File: src/rtl/fetch_unit_pkg.sv
// Shared encodings for the fetch datapath: PC update selects and instruction field positions.
package fetch_unit_pkg;

   localparam int unsigned INSTR_W = 16;

   typedef enum logic [1:0] {
      PC_HOLD   = 2'b00,
      PC_INC    = 2'b01,
      PC_BRANCH = 2'b10,
      PC_CLEAR  = 2'b11
   } pc_ctrl_e;

   localparam int unsigned OPCODE_MSB = 15;
   localparam int unsigned OPCODE_LSB = 12;
   localparam int unsigned RD_MSB     = 11;
   localparam int unsigned RD_LSB     = 10;
   localparam int unsigned RS_MSB     = 9;
   localparam int unsigned RS_LSB     = 8;
   localparam int unsigned RT_MSB     = 7;
   localparam int unsigned RT_LSB     = 6;
   localparam int unsigned IMM_MSB    = 7;
   localparam int unsigned IMM_LSB    = 0;

endpackage

File: src/rtl/fetch_unit_if.sv
// Instruction memory read port between the fetch unit (master) and the memory (slave).
interface fetch_unit_if #(
   parameter int unsigned PC_W = 8
);
   logic                mem_req;
   logic [PC_W-1:0]     mem_addr;
   logic                mem_ready;
   logic [15:0]         mem_rdata;

   modport master (
      output mem_req,
      output mem_addr,
      input  mem_ready,
      input  mem_rdata
   );

   modport slave (
      input  mem_req,
      input  mem_addr,
      output mem_ready,
      output mem_rdata
   );
endinterface

File: src/rtl/fetch_unit_pc_unit.sv
// Program counter register with hold/increment/relative-branch/clear update, modulo 2^PC_W.
module pc_unit
   import fetch_unit_pkg::*;
#(
   parameter int unsigned PC_W = 8
) (
   input  logic            clk,
   input  logic            rst_n,
   input  logic            en_pc_i,
   input  logic [1:0]      pc_ctrl_i,
   input  logic [7:0]      imm_i,
   output logic [PC_W-1:0] pc_o
);

   logic [PC_W-1:0] pc_q;
   logic [PC_W-1:0] pc_d;
   logic [PC_W-1:0] imm_ext;

   // Narrow PCs take the low bits of the offset; wide PCs sign-extend it.
   generate
      if (PC_W > 8) begin : g_sext
         assign imm_ext = {{(PC_W-8){imm_i[7]}}, imm_i};
      end else begin : g_trunc
         assign imm_ext = imm_i[PC_W-1:0];
      end
   endgenerate

   always_comb begin
      pc_d = pc_q;
      if (en_pc_i) begin
         case (pc_ctrl_e'(pc_ctrl_i))
            PC_INC:    pc_d = pc_q + PC_W'(1);
            PC_BRANCH: pc_d = pc_q + imm_ext;
            PC_CLEAR:  pc_d = '0;
            default:   pc_d = pc_q;
         endcase
      end
   end

   always_ff @(posedge clk) begin
      if (!rst_n) begin
         pc_q <= '0;
      end else begin
         pc_q <= pc_d;
      end
   end

   assign pc_o = pc_q;

endmodule

File: src/rtl/fetch_unit.sv
// Instruction fetch FSM and instruction register; answers the control FSM with a one-cycle fetch_done.
// Optional macro FETCH_TIMEOUT_EN adds a bounded mem_ready wait and a sticky fetch_err flag.
module fetch_unit
   import fetch_unit_pkg::*;
#(
   parameter int unsigned PC_W    = 8,
   parameter int unsigned TIMEOUT = 15
) (
   input  logic               clk,
   input  logic               rst_n,
   input  logic               en_fetch_pulse,
   input  logic               en_pc_pulse,
   input  logic [1:0]         pc_ctrl,
   fetch_unit_if.master       mem_if,
   output logic               fetch_done,
   output logic               busy,
   output logic [PC_W-1:0]    pc,
   output logic [INSTR_W-1:0] ir,
   output logic [3:0]         opcode,
   output logic [1:0]         rd,
   output logic [1:0]         rs,
   output logic [1:0]         rt,
   output logic [7:0]         imm,
   output logic               fetch_err
);

   typedef enum logic [1:0] {
      S_IDLE,
      S_REQ,
      S_DONE
   } state_e;

   state_e               state_q;
   state_e               state_d;
   logic [PC_W-1:0]      mem_addr_q;
   logic [INSTR_W-1:0]   ir_q;
   logic                 accept;
   logic                 timeout_hit;

   generate
      if (TIMEOUT < 1) begin : g_bad_timeout
         $error("fetch_unit: TIMEOUT must be at least 1");
      end
   endgenerate

   assign accept = (state_q == S_IDLE) && en_fetch_pulse;

   always_ff @(posedge clk) begin
      if (!rst_n) begin
         state_q <= S_IDLE;
      end else begin
         state_q <= state_d;
      end
   end

   always_comb begin
      state_d = state_q;
      case (state_q)
         S_IDLE: if (en_fetch_pulse) state_d = S_REQ;
         S_REQ:  if (mem_if.mem_ready || timeout_hit) state_d = S_DONE;
         S_DONE: state_d = S_IDLE;
         default: state_d = S_IDLE;
      endcase
   end

   always_comb begin
      mem_if.mem_req = (state_q == S_REQ);
      fetch_done     = (state_q == S_DONE);
      busy           = (state_q != S_IDLE);
   end

   always_ff @(posedge clk) begin
      if (!rst_n) begin
         mem_addr_q <= '0;
         ir_q       <= '0;
      end else begin
         if (accept) begin
            mem_addr_q <= pc;
         end
         if ((state_q == S_REQ) && mem_if.mem_ready) begin
            ir_q <= mem_if.mem_rdata;
         end else if (timeout_hit) begin
            ir_q <= '0;
         end
      end
   end

`ifdef FETCH_TIMEOUT_EN
   localparam int unsigned WAIT_W = $clog2(TIMEOUT + 1);

   logic [WAIT_W-1:0] wait_q;
   logic [WAIT_W-1:0] wait_d;
   logic              err_q;
   logic              err_d;

   // The TIMEOUT-th idle REQ cycle fires the timeout, so DONE follows exactly TIMEOUT wait cycles.
   always_comb begin
      wait_d      = wait_q;
      err_d       = err_q;
      timeout_hit = 1'b0;
      if (accept) begin
         wait_d = '0;
      end else if ((state_q == S_REQ) && !mem_if.mem_ready) begin
         wait_d = wait_q + WAIT_W'(1);
         if (wait_q == WAIT_W'(TIMEOUT - 1)) begin
            timeout_hit = 1'b1;
            err_d       = 1'b1;
         end
      end
   end

   always_ff @(posedge clk) begin
      if (!rst_n) begin
         wait_q <= '0;
         err_q  <= 1'b0;
      end else begin
         wait_q <= wait_d;
         err_q  <= err_d;
      end
   end

   assign fetch_err = err_q;
`else
   assign timeout_hit = 1'b0;
   assign fetch_err   = 1'b0;
`endif

   pc_unit #(
      .PC_W (PC_W)
   ) u_pc_unit (
      .clk       (clk),
      .rst_n     (rst_n),
      .en_pc_i   (en_pc_pulse),
      .pc_ctrl_i (pc_ctrl),
      .imm_i     (ir_q[IMM_MSB:IMM_LSB]),
      .pc_o      (pc)
   );

   assign mem_if.mem_addr = mem_addr_q;
   assign ir              = ir_q;
   assign opcode          = ir_q[OPCODE_MSB:OPCODE_LSB];
   assign rd              = ir_q[RD_MSB:RD_LSB];
   assign rs              = ir_q[RS_MSB:RS_LSB];
   assign rt              = ir_q[RT_MSB:RT_LSB];
   assign imm             = ir_q[IMM_MSB:IMM_LSB];

endmodule

File: src/flat_wrapper.sv
// flat-port wrapper written by rule: the top's interface ports become plain ports
module fetch_unit_flat import fetch_unit_pkg::*;
#(
   parameter int unsigned PC_W    = 8,
   parameter int unsigned TIMEOUT = 15
)
  (clk, rst_n, en_fetch_pulse, en_pc_pulse, pc_ctrl, fetch_done, busy, pc, ir, opcode, rd, rs, rt, imm, fetch_err, mem_if_mem_req, mem_if_mem_addr, mem_if_mem_ready, mem_if_mem_rdata);
  fetch_unit_if #(.PC_W(PC_W)) mem_if_i ();
  input  logic clk;
  input  logic rst_n;
  input  logic en_fetch_pulse;
  input  logic en_pc_pulse;
  input  logic [1:0] pc_ctrl;
  output logic fetch_done;
  output logic busy;
  output logic [PC_W-1:0] pc;
  output logic [INSTR_W-1:0] ir;
  output logic [3:0] opcode;
  output logic [1:0] rd;
  output logic [1:0] rs;
  output logic [1:0] rt;
  output logic [7:0] imm;
  output logic fetch_err;
  output wire logic [$bits(mem_if_i.mem_req)-1:0] mem_if_mem_req;
  output wire logic [$bits(mem_if_i.mem_addr)-1:0] mem_if_mem_addr;
  input wire logic [$bits(mem_if_i.mem_ready)-1:0] mem_if_mem_ready;
  input wire logic [$bits(mem_if_i.mem_rdata)-1:0] mem_if_mem_rdata;
  assign mem_if_mem_req = mem_if_i.mem_req;
  assign mem_if_mem_addr = mem_if_i.mem_addr;
  assign mem_if_i.mem_ready = mem_if_mem_ready;
  assign mem_if_i.mem_rdata = mem_if_mem_rdata;
  fetch_unit #(.PC_W(PC_W), .TIMEOUT(TIMEOUT)) u_core (.clk(clk), .rst_n(rst_n), .en_fetch_pulse(en_fetch_pulse), .en_pc_pulse(en_pc_pulse), .pc_ctrl(pc_ctrl), .mem_if(mem_if_i), .fetch_done(fetch_done), .busy(busy), .pc(pc), .ir(ir), .opcode(opcode), .rd(rd), .rs(rs), .rt(rt), .imm(imm), .fetch_err(fetch_err));
endmodule
File: config.mk
export PLATFORM = ihp-sg13g2
export DESIGN_NAME = fetch_unit_flat
export DESIGN_NICKNAME = d
export VERILOG_FILES = /design/src/rtl/fetch_unit_pkg.sv /design/src/rtl/fetch_unit_if.sv /design/src/rtl/fetch_unit_pc_unit.sv /design/src/rtl/fetch_unit.sv /design/src/flat_wrapper.sv
export SDC_FILE = /design/constraint.sdc
export NUM_CORES = 1
export LEC_CHECK = 0
export BUFFER_PORTS_ARGS = -buffer_cell sg13g2_buf_2
export CORE_UTILIZATION = 57
export CTS_CLUSTER_DIAMETER = 150
export DETAILED_ROUTE_END_ITERATION = 10
export PLACE_DENSITY = 0.89
export SYNTH_ARGS = -nofsm -noshare
export SYNTH_HDL_FRONTEND = slang
export SYNTH_SLANG_ARGS = --single-unit
export TNS_END_PERCENT = 5
File: constraint.sdc
create_clock -name clk -period 3.8 [get_ports clk]
set_input_delay 0.38 -clock clk [delete_from_list [all_inputs] [get_ports clk]]
set_output_delay 0.38 -clock clk [all_outputs]
set_load 0.02 [all_outputs]
# After elaboration in Yosys (flattened, before gate mapping)
# Index checks and enable logic that the tools add are counted.
[word_totals]
regBits = 34
in_bits = 23
out_inout_bits = 54
elab_cells = 25
[op_classes]
addsub = 2
eq_ne = 7
n_mux = 5
n_reduce_logical = 7
[ops]
columns = ["operator", "n"]
rows = [
  ["one-hot mux 8 bit (3 select lines)", 1],
  ["two-way mux 16 bit", 1],
  ["adder 8 x 1 -> 8 bit, second input constant", 1],
  ["adder 8 bit", 1],
  ["== test 2 bit, second input constant", 3],
  ["== test 2 x 1 -> 1 bit, second input constant", 2],
  ["two-way mux 2 bit", 2],
  ["one-hot mux 2 bit (2 select lines)", 1],
  ["AND reduction 2 bit", 2],
  ["nonzero test 3 bit", 1],
  ["logical AND 1 bit", 2],
  ["zero test 2 bit", 1],
  ["!= test 2 x 1 -> 1 bit, second input constant", 1],
  ["!= test 2 bit, second input constant", 1],
  ["nonzero test 2 bit", 1],
]

# Logic depth before layout (Yosys ltp)
# Gate-level depths: netlist (run 1).
[depth]
word_depth = 3
ltp_mapped = 9
mapped_depth_nobuf = 8

# Hierarchy
# From an unflattened synthesis (run 1), not the netlist that was laid out.
[unflattened]
hier_cells = 279
hier_area_um2 = 3976.9
[by_module_without_submodules]
columns = ["mod", "n_inst", "cells_per_inst", "area_per_inst_um2", "seq_area_each_um2"]
rows = [
  ["fetch_unit", 1, 137, 2275.3, 1273.7],
  ["pc_unit", 1, 142, 1701.7, 391.9],
]

# Least setup slack after synthesis (run 1)
# Ideal clock, no wire load.
[synth_timing]
kind = "input to register"
start = "input pc_ctrl[0]"
end = "register u_core.u_pc_unit.pc_q[5], in the netlist u_core.u_pc_unit.pc_o[5]"
arrival_ns = 1.523
required_time_ns = 3.670
path_slack_ns = 2.147
path_stages = 9
n_path_buf = 1
cell_sequence = "buf_8 > nand2b_2 > o21ai_1 > nand4_1 > a22oi_1 > o21ai_1 > a221oi_1 > a221oi_1 > nor3_1"
[synth_between]
elab_chain_cells = 3
word_cells_on_any_way = 6
cone_classes = "eq/ne (3); mux (1); reduce/logical (2)"
[synth_lines]
columns = ["element", "line", "source"]
rows = [
  ["start: declaration", "flat_wrapper.sv:13", "input logic [1:0] pc_ctrl;"],
  ["== test 2 bit / == test 2 x 1 -> 1 bit (equally long branches)", "fetch_unit_pc_unit.sv:31", "case (pc_ctrl_e'(pc_ctrl_i))"],
  ["nonzero test 3 bit (no source line)", "--", ""],
  ["AND reduction 2 bit (no source line)", "--", ""],
  ["end signal: assignment", "fetch_unit_pc_unit.sv:44", "pc_q <= pc_d;"],
  ["end: declaration", "fetch_unit_pc_unit.sv:15", "logic [PC_W-1:0] pc_q;"],
]
# Parallel ways exist; a longest one is shown, timed or not.
# A chain may end at the register's enable or synchronous reset.

# Final worst setup path (run 1)
[layout_timing]
start = "input pc_ctrl[1]"
end = "register u_core.u_pc_unit.pc_q[5], in the netlist u_core.u_pc_unit.pc_o[5]"
# The elaborated chain is that of the path after synthesis.

==> summary.txt, run 1 <==
Drt
  – WL per Instance: 22.9 um
  – Total iterations of the first detailed-routing run: 4
  – DR iter-0 viols: 198
  – Via count: 2270
  – DRT Wirelength: 9110 um
  – Drt drc: 0
  – Routed vias/inst: 5.70
  – DRT antenna net count: 0

Job
  – Max Cap Viol: 0

Global route
  – Vias in the first global route: 2251
  – Initial antenna violation count: 0
  – First-pass GRT wire length: 14300 um
  – Largest net degree at the start of global routing: 9
  – Grt total ovfl: 0
  – Gr usage total: 9.13%

Timing
  – Hold WS: 0.307 ns
  – Upper clock frequency limit: 525 MHz
  – Worst Tran Pin Value: 0.376 ns
  – Setup TNS Final: 0 ns
  – Fin crit share: 50.1%
  – Final hold vios: 0
  – Max-fanout violation count: 0
  – Final Max Tran Viols: 0
  – Relative slew slack: 85.0%
  – Setup violators final: 0
  – Post-layout min period: 1.90 ns
  – RSZ-0062 raised after global routing: no
  – Final WS setup: 1.90 ns
  – Clock Skew: 0.0124 ns

Worst setup path
  – Slowest cell on the critical path: o21ai_1
  – Worst path cell trace: buf_2 -> buf_1 -> nand2b_2 -> o21ai_1 -> nand2_2 -> a22oi_1 -> o21ai_1 -> a221oi_1 -> a221oi_1 -> nor3_1
  – CP max stage delay: 0.25 ns
  – Critical Path RT: 3.89 ns
  – CP arrival: 1.99 ns
  – Highest net fanout along the worst path: 8
  – CP bufs+invs: 2
  – Top Family by Delay on Critical Path: compound AO/OA/AOI/OAI gates
  – Worst Setup End Kind: flop
  – CP Launch Type: primary input
  – CP Class: primary input to flop

Placement
  – # port buffers: 75
  – Post-DP HPWL: 7220 um
  – Place WS: 1.75 ns
  – Inst Count DP: 383
  – Routability cong.: 0.557

Floorplanning
  – Initial Util: 61.0%
  – N_taps: 0
  – Die height: 119 um
  – Die width: 119 um
  – Core area: 6670 sq um
  – Die footprint: 14300 sq um
  – I/O pin cnt: 77
  – Row cnt: 21

Clock network
  – PostCTS Resize Cnt: 0
  – Post-CTS setup buffers: 0
  – Max Root-Sink Buffers: 2
  – Clock tree sinks: 34
  – CTS buffer count: 9
  – Clk slew on worst S/H paths: 0.04 ns
  – CTS tree: built
  – Root buf cell: buf_4
  – Cts hold-fix bufs: 0
  – Later-pin clock latency in the skew report: 0.23 ns
  – H-tree depth: 3

Layout
  – Non-Filler Instances: 398
  – Area growth syn-to-layout: 22.1%
  – Share of layout cells above drive strength 1: 22.1%
  – Fin nets: 417
  – ANT cells: 0
  – Fillcell total: 339

Pwr
  – PnR Total Power: 765 uW
  – Clk pwr share: 24.4%
  – Net load switching power: 150 uW
  – Static Leak: 128 nW
  – Combinational share of power: 10.3%
  – Peak supply drop: 1380 uV
  – Power Dens Cells: 154 nW/um^2
  – Int Power: 614 uW
  – Seq pwr share: 65.4%
  – Switching share of total power: 19.6%

Yosys
  – Distinct cells, synth: 33
  – Mapped Area: 4070 sq um
  – YS warnings: 1
  – Seq cells post-synth: 34
  – Register area share after synthesis: 41.0%
  – Top FF cell, synth: dfrbpq_1
  – Post-synthesis average cell area: 14.1 sq um
  – Syn Inst Count: 289

Worst hold path
  – Class of the worst hold path: flop to flop

Outcome
  – Status: complete, no violations
-- per-layer routing --
layer	GRT usage, %	routed length (um)	vias up
Metal1	-	-	1181
Metal4	0.399	530	0
Metal5	0	0	-
Metal3	13.7	3830	123
Metal2	23.7	4750	966
-- cells in the mapped netlist (2+ instances only) --
master | instances | area (sq um)
buf_8 | 4 | 94.3
nand3_1 | 18 | 163
nand2b_1 | 5 | 45.4
and2_1 | 9 | 81.6
a221oi_1 | 8 | 116
nor3_1 | 5 | 45.4
o21ai_1 | 16 | 145
xor2_1 | 4 | 58.1
and3_1 | 4 | 50.8
a21oi_1 | 38 | 345
dfrbpq_1 | 34 | 1670
nand4_1 | 2 | 21.8
nand2_1 | 35 | 254
xnor2_1 | 4 | 58.1
a22oi_1 | 8 | 86.8
buf_1 | 28 | 203
or2_1 | 4 | 36.3
a21o_1 | 5 | 63.5
nand3b_1 | 3 | 38.1
inv_1 | 13 | 70.8
nor2b_1 | 5 | 45.4
nor2_1 | 21 | 152
mux2_1 | 5 | 90.7
buf_4 | 2 | 29.0
-- flip-flops by register name, indices dropped and copies added, names as in the netlist --
signal and cells:
u_core.u_pc_unit.pc_o 8, u_core.mem_if.mem_addr 8, u_core.ir 16, u_core.state_q 2
-- kinds of logic after synthesis --
kind of cell,share of synthesized area (%)
AO/OA/AOI/OAI,18.6
XOR/XNOR,2.86
buffers and inverters,10.0
flip-flops,41.0
multiplexers,2.72
other,0.357
AND/OR/NAND/NOR,24.5
-- worst paths after layout --
check / startpoint / to / slack, ns / depth (start not counted)
worst max-delay path: pc_ctrl[1] / u_core.u_pc_unit.pc_o[5] / 1.90 / 10
worst min register to register: u_core.mem_if.mem_addr[6] / u_core.mem_if.mem_addr[6] / 0.31 / 2
worst max register to register: u_core.u_pc_unit.pc_o[0] / u_core.u_pc_unit.pc_o[6] / 2.13 / 8
worst min-delay path: u_core.mem_if.mem_addr[6] / u_core.mem_if.mem_addr[6] / 0.31 / 2
-- tightest hold or removal path: stages, from the launching register on --
cell	delay [ns]
dfrbpq_1	0.18
a21oi_1	0.07
nor2_1	0.03
-- cell usage in the layout (no fill, tap or decap), types with 8 or more instances in the layout --
cell type / netlist / final
nor2_1: 21 / 21
buf_4: 2 / 9
and2_1: 9 / 9
nand3_1: 18 / 18
nand2_1: 35 / 35
o21ai_1: 16 / 16
inv_1: 13 / 19
dfrbpq_1: 34 / 34
tiehi: 1 / 34
a21oi_1: 38 / 38
buf_2: 1 / 75
a22oi_1: 8 / 8
buf_1: 28 / 21
a221oi_1: 8 / 8
-- cell type report --
cell class	instances	area [sq um]	area share, %
multi-input cells	205	1980	39.9
flip-flops and latches	34	1670	33.5
repair buffers	96	833	16.8
tie cells	35	254	5.12
clock buffers	9	131	2.63
inverters	13	70.8	1.42
clock inverters	6	32.7	0.658
-- power groups by stage --
stage | registers, mW | logic (mW) | clock network, mW
6_report | 0.500 | 0.0786 | 0.186
5_1_grt | 0.500 | 0.0863 | 0.208
4_1_cts | 0.500 | 0.0777 | 0.190
3_5_place_dp | 0.506 | 0.0775 | 0
3_3_place_gp | 0.506 | 0.0756 | 0
2_1_floorplan | 0.509 | 0.0475 | 0
-- through the flow --
step / utilization [%] / area (sq um)
floorplan: - / 4310
global placement: 72.0 / 4800
detailed placement: 72.0 / 4800
CTS: 74.5 / 4970
global route: 74.5 / 4970
finish: 74.5 / 4970
No activity file was read; power rests on OpenSTA's default activity.
==> inputs of run 2 (changes only) <==
ABC_AREA = 1   (was unset)
CORE_UTILIZATION = 45   (was 57)
PLACE_DENSITY = 0.79   (was 0.89)
clock period = 1.7 ns   (was 3.8 ns; I/O delays follow)
==> run 2 against run 1 <==
Effect of this change: final cell count shrank 16%; total power is 130% higher; design area shrank 15%; setup slack worse by 1.6 ns; critical path depth grew 6; critical path type is now flop to flop; largest cell class is now registers; highest routed layer unchanged.
==> summary.txt, run 2 <==
Outcome
  – Status: complete, no violations

Global route
  – Gr usage total: 6.26%
  – Global routing's busiest layer: Metal2
  – First-pass GRT wire length: 9750 um
  – Vias in the first global route: 1589
  – Largest net degree at the start of global routing: 9
  – Grt total ovfl: 0
  – GR Util Metal2: 16.4%
  – GRT Metal3 Usage: 9.48%
  – Initial antenna violation count: 0
  – Metal4 global-route usage: 0%

Layout
  – Fin nets: 352
  – Share of layout cells above drive strength 1: 31.5%
  – Non-Filler Instances: 333
  – Commonest non-fill, non-tap cell in the layout: buf_2
  – ANT cells: 0
  – Area growth syn-to-layout: 28.6%
  – Max reg flops: 16
  – Most frequent cells in the layout: buf_2 (75), a21oi_1 (43), inv_1 (37), dfrbpq_1 (34), tiehi (34)

Job
  – Max Cap Viol: 0

Worst setup path
  – Worst path cell trace: nand3_1 -> nor2_1 -> a21oi_2 -> o21ai_1 -> nand2_2 -> nand2_2 -> nand2_2 -> nand2_2 -> nand2_2 -> nand2_2 -> nand2_2 -> nand2_1 -> nand2_2 -> nand2_2 -> nand2_2 -> a21oi_2
  – CP max stage delay: 0.21 ns
  – Top Family by Delay on Critical Path: simple AND/OR/NAND/NOR gates
  – Worst Setup End Kind: flop
  – CP arrival: 1.54 ns
  – Most frequent CP cell: nand2_2
  – CP Class: flop to flop
  – R2r setup slk: 0.26 ns
  – Highest net fanout along the worst path: 4
  – CP Launch Type: flop
  – Critical Path RT: 1.80 ns
  – CP bufs+invs: 0
  – Slowest cell on the critical path: dfrbpq_1

Clock network
  – Root buf cell: buf_4
  – CTS tree: built
  – CTS buffer count: 9
  – Post-CTS setup buffers: 0
  – Later-pin clock latency in the skew report: 0.22 ns
  – Clk slew on worst S/H paths: 0.04 ns
  – PostCTS Resize Cnt: 0
  – Max Root-Sink Buffers: 2
  – H-tree depth: 3
  – Cts hold-fix bufs: 0
  – Clock tree sinks: 34

Placement
  – Routability cong.: 0.510
  – Post-DP HPWL: 5270 um
  – # port buffers: 75
  – Inst Count DP: 318

Worst hold path
  – Class of the worst hold path: primary input to flop

Timing
  – Worst Tran Pin Value: 0.191 ns
  – Final hold vios: 0
  – Setup violators final: 0
  – Setup TNS Final: 0 ns
  – Relative slew slack: 92.4%
  – Upper clock frequency limit: 696 MHz
  – Final Max Tran Viols: 0
  – Post-layout min period: 1.44 ns
  – Fin crit share: 84.5%
  – Max-fanout violation count: 0
  – RSZ-0062 raised after global routing: no
  – Clock Skew: 0.00290 ns

Pwr
  – Net load switching power: 338 uW
  – Int Power: 1.41 mW
  – Combinational share of power: 11.5%
  – Peak supply drop: 2920 uV
  – Clk pwr share: 22.7%
  – Seq pwr share: 65.8%
  – Power Dens Cells: 413 nW/um^2
  – Static Leak: 196 nW
  – Switching share of total power: 19.3%

Floorplanning
  – N_taps: 0
  – Initial Util: 46.6%
  – Row cnt: 22
  – Core area: 7070 sq um
  – Die height: 121 um
  – I/O pin cnt: 77
  – Die footprint: 14500 sq um
  – Die width: 121 um

Yosys
  – Top FF cell, synth: dfrbpq_1
  – Commonest cells in the netlist: a21oi_1 (43), dfrbpq_1 (34), o21ai_1 (32), inv_1 (31), buf_1 (25)
  – Seq cells post-synth: 34
  – Mapped Area: 3290 sq um
  – Register area share after synthesis: 50.6%
  – Largest cells by area after synthesis: dfrbpq_1 (51%), a21oi_1 (12%), o21ai_1 (8.8%)
  – Syn Inst Count: 224
  – Share of Yosys cell area claimed by the top area cell type: 50.6%
  – Post-synth top area cell: dfrbpq_1
  – YS warnings: 1
  – Distinct cells, synth: 25
  – Count leader, synth: a21oi_1
  – Post-synthesis average cell area: 14.7 sq um

Drt
  – DRT antenna net count: 0
  – DRT Wirelength: 6500 um
  – Total iterations of the first detailed-routing run: 4
  – WL per Instance: 19.5 um
  – Via count: 1606
  – Routed vias/inst: 4.82
  – Drt drc: 0
  – DR iter-0 viols: 85
[run 2: cell types whose count changed after synthesis, moves of 5 or more]
| cell | delta |
|---|---|
| a22oi_1 | -8 |
| o21ai_1 | +16 |
| nand2_1 | -21 |
| mux2_1 | -5 |
| a21oi_1 | +5 |
| nor2_1 | -18 |
| and2_1 | -9 |
| a221oi_1 | -8 |
| nand2_2 | +9 |
| inv_1 | +18 |
| nand3_1 | -11 |
[run 2: worst register-to-register path, stage delays in order, from the launching register on]
cell      delay [ns]
dfrbpq_1        0.21
nand3_1         0.11
nor2_1          0.12
a21oi_2         0.06
o21ai_1         0.19
nand2_2         0.08
nand2_2         0.05
nand2_2         0.05
nand2_2         0.05
nand2_2         0.05
nand2_2         0.05
nand2_2         0.06
nand2_1         0.05
nand2_2         0.05
nand2_2         0.04
nand2_2         0.05
a21oi_2         0.05
[run 2: power by group through the flow]
stage | Combinational, mW | Sequential (mW) | Clock (mW)
after global placement | 0.197 | 1.16 | 0
after global routing | 0.222 | 1.16 | 0.444
after CTS | 0.202 | 1.15 | 0.413
after floorplan | 0.106 | 1.18 | 0
final | 0.201 | 1.15 | 0.397
after detailed placement | 0.201 | 1.17 | 0
[run 2: routing by layer]
metal	wire [um]	part of all wire [%]	vias up
Metal5	0	0	-
Metal4	184	2.8	0
Metal3	2640	41	28
Metal2	3670	57	664
Metal1	-	-	914
[run 2: final timing paths]
kind	startpoint	end	depth (start not counted)
min reg2reg	u_core.mem_if.mem_addr[2]	u_core.mem_if.mem_addr[2]	2
max reg2reg	u_core.ir[1]	u_core.u_pc_unit.pc_o[7]	16
min	rst_n	u_core.mem_if.mem_addr[4]	3
max	u_core.ir[1]	u_core.u_pc_unit.pc_o[7]	16
[run 2: metrics by stage]
step | total power, mW | instance area [sq um] | hold slack [ns] | utilization [%] | worst slack, ns
5_1_grt | 1.82 | 4230 | 0.137 | 59.9 | 0.158
6_report | 1.75 | 4230 | 0.139 | 59.9 | 0.263
2_1_floorplan | 1.29 | 3530 | 0.303 | - | 0.364
4_1_cts | 1.77 | 4230 | 0.129 | 59.9 | 0.279
3_5_place_dp | 1.37 | 4070 | 0.279 | 57.6 | 0.203
3_3_place_gp | 1.36 | 4070 | 0.275 | 57.6 | 0.271
[run 2: logic make-up after synthesis]
group                  share of synthesized area (%)
flip-flops                                      50.6
XOR/XNOR                                       0.441
other                                          0.441
buffers and inverters                           13.3
AO/OA/AOI/OAI                                   21.9
AND/OR/NAND/NOR                                 13.3
[run 2: cell type report]
class	instances	area, sq um
clock buffers	9	131
clock inverters	6	32.7
fillers	406	2830
inverters	34	194
multi-input cells	126	1180
flip-flops and latches	34	1670
tie cells	35	254
repair buffers	89	782
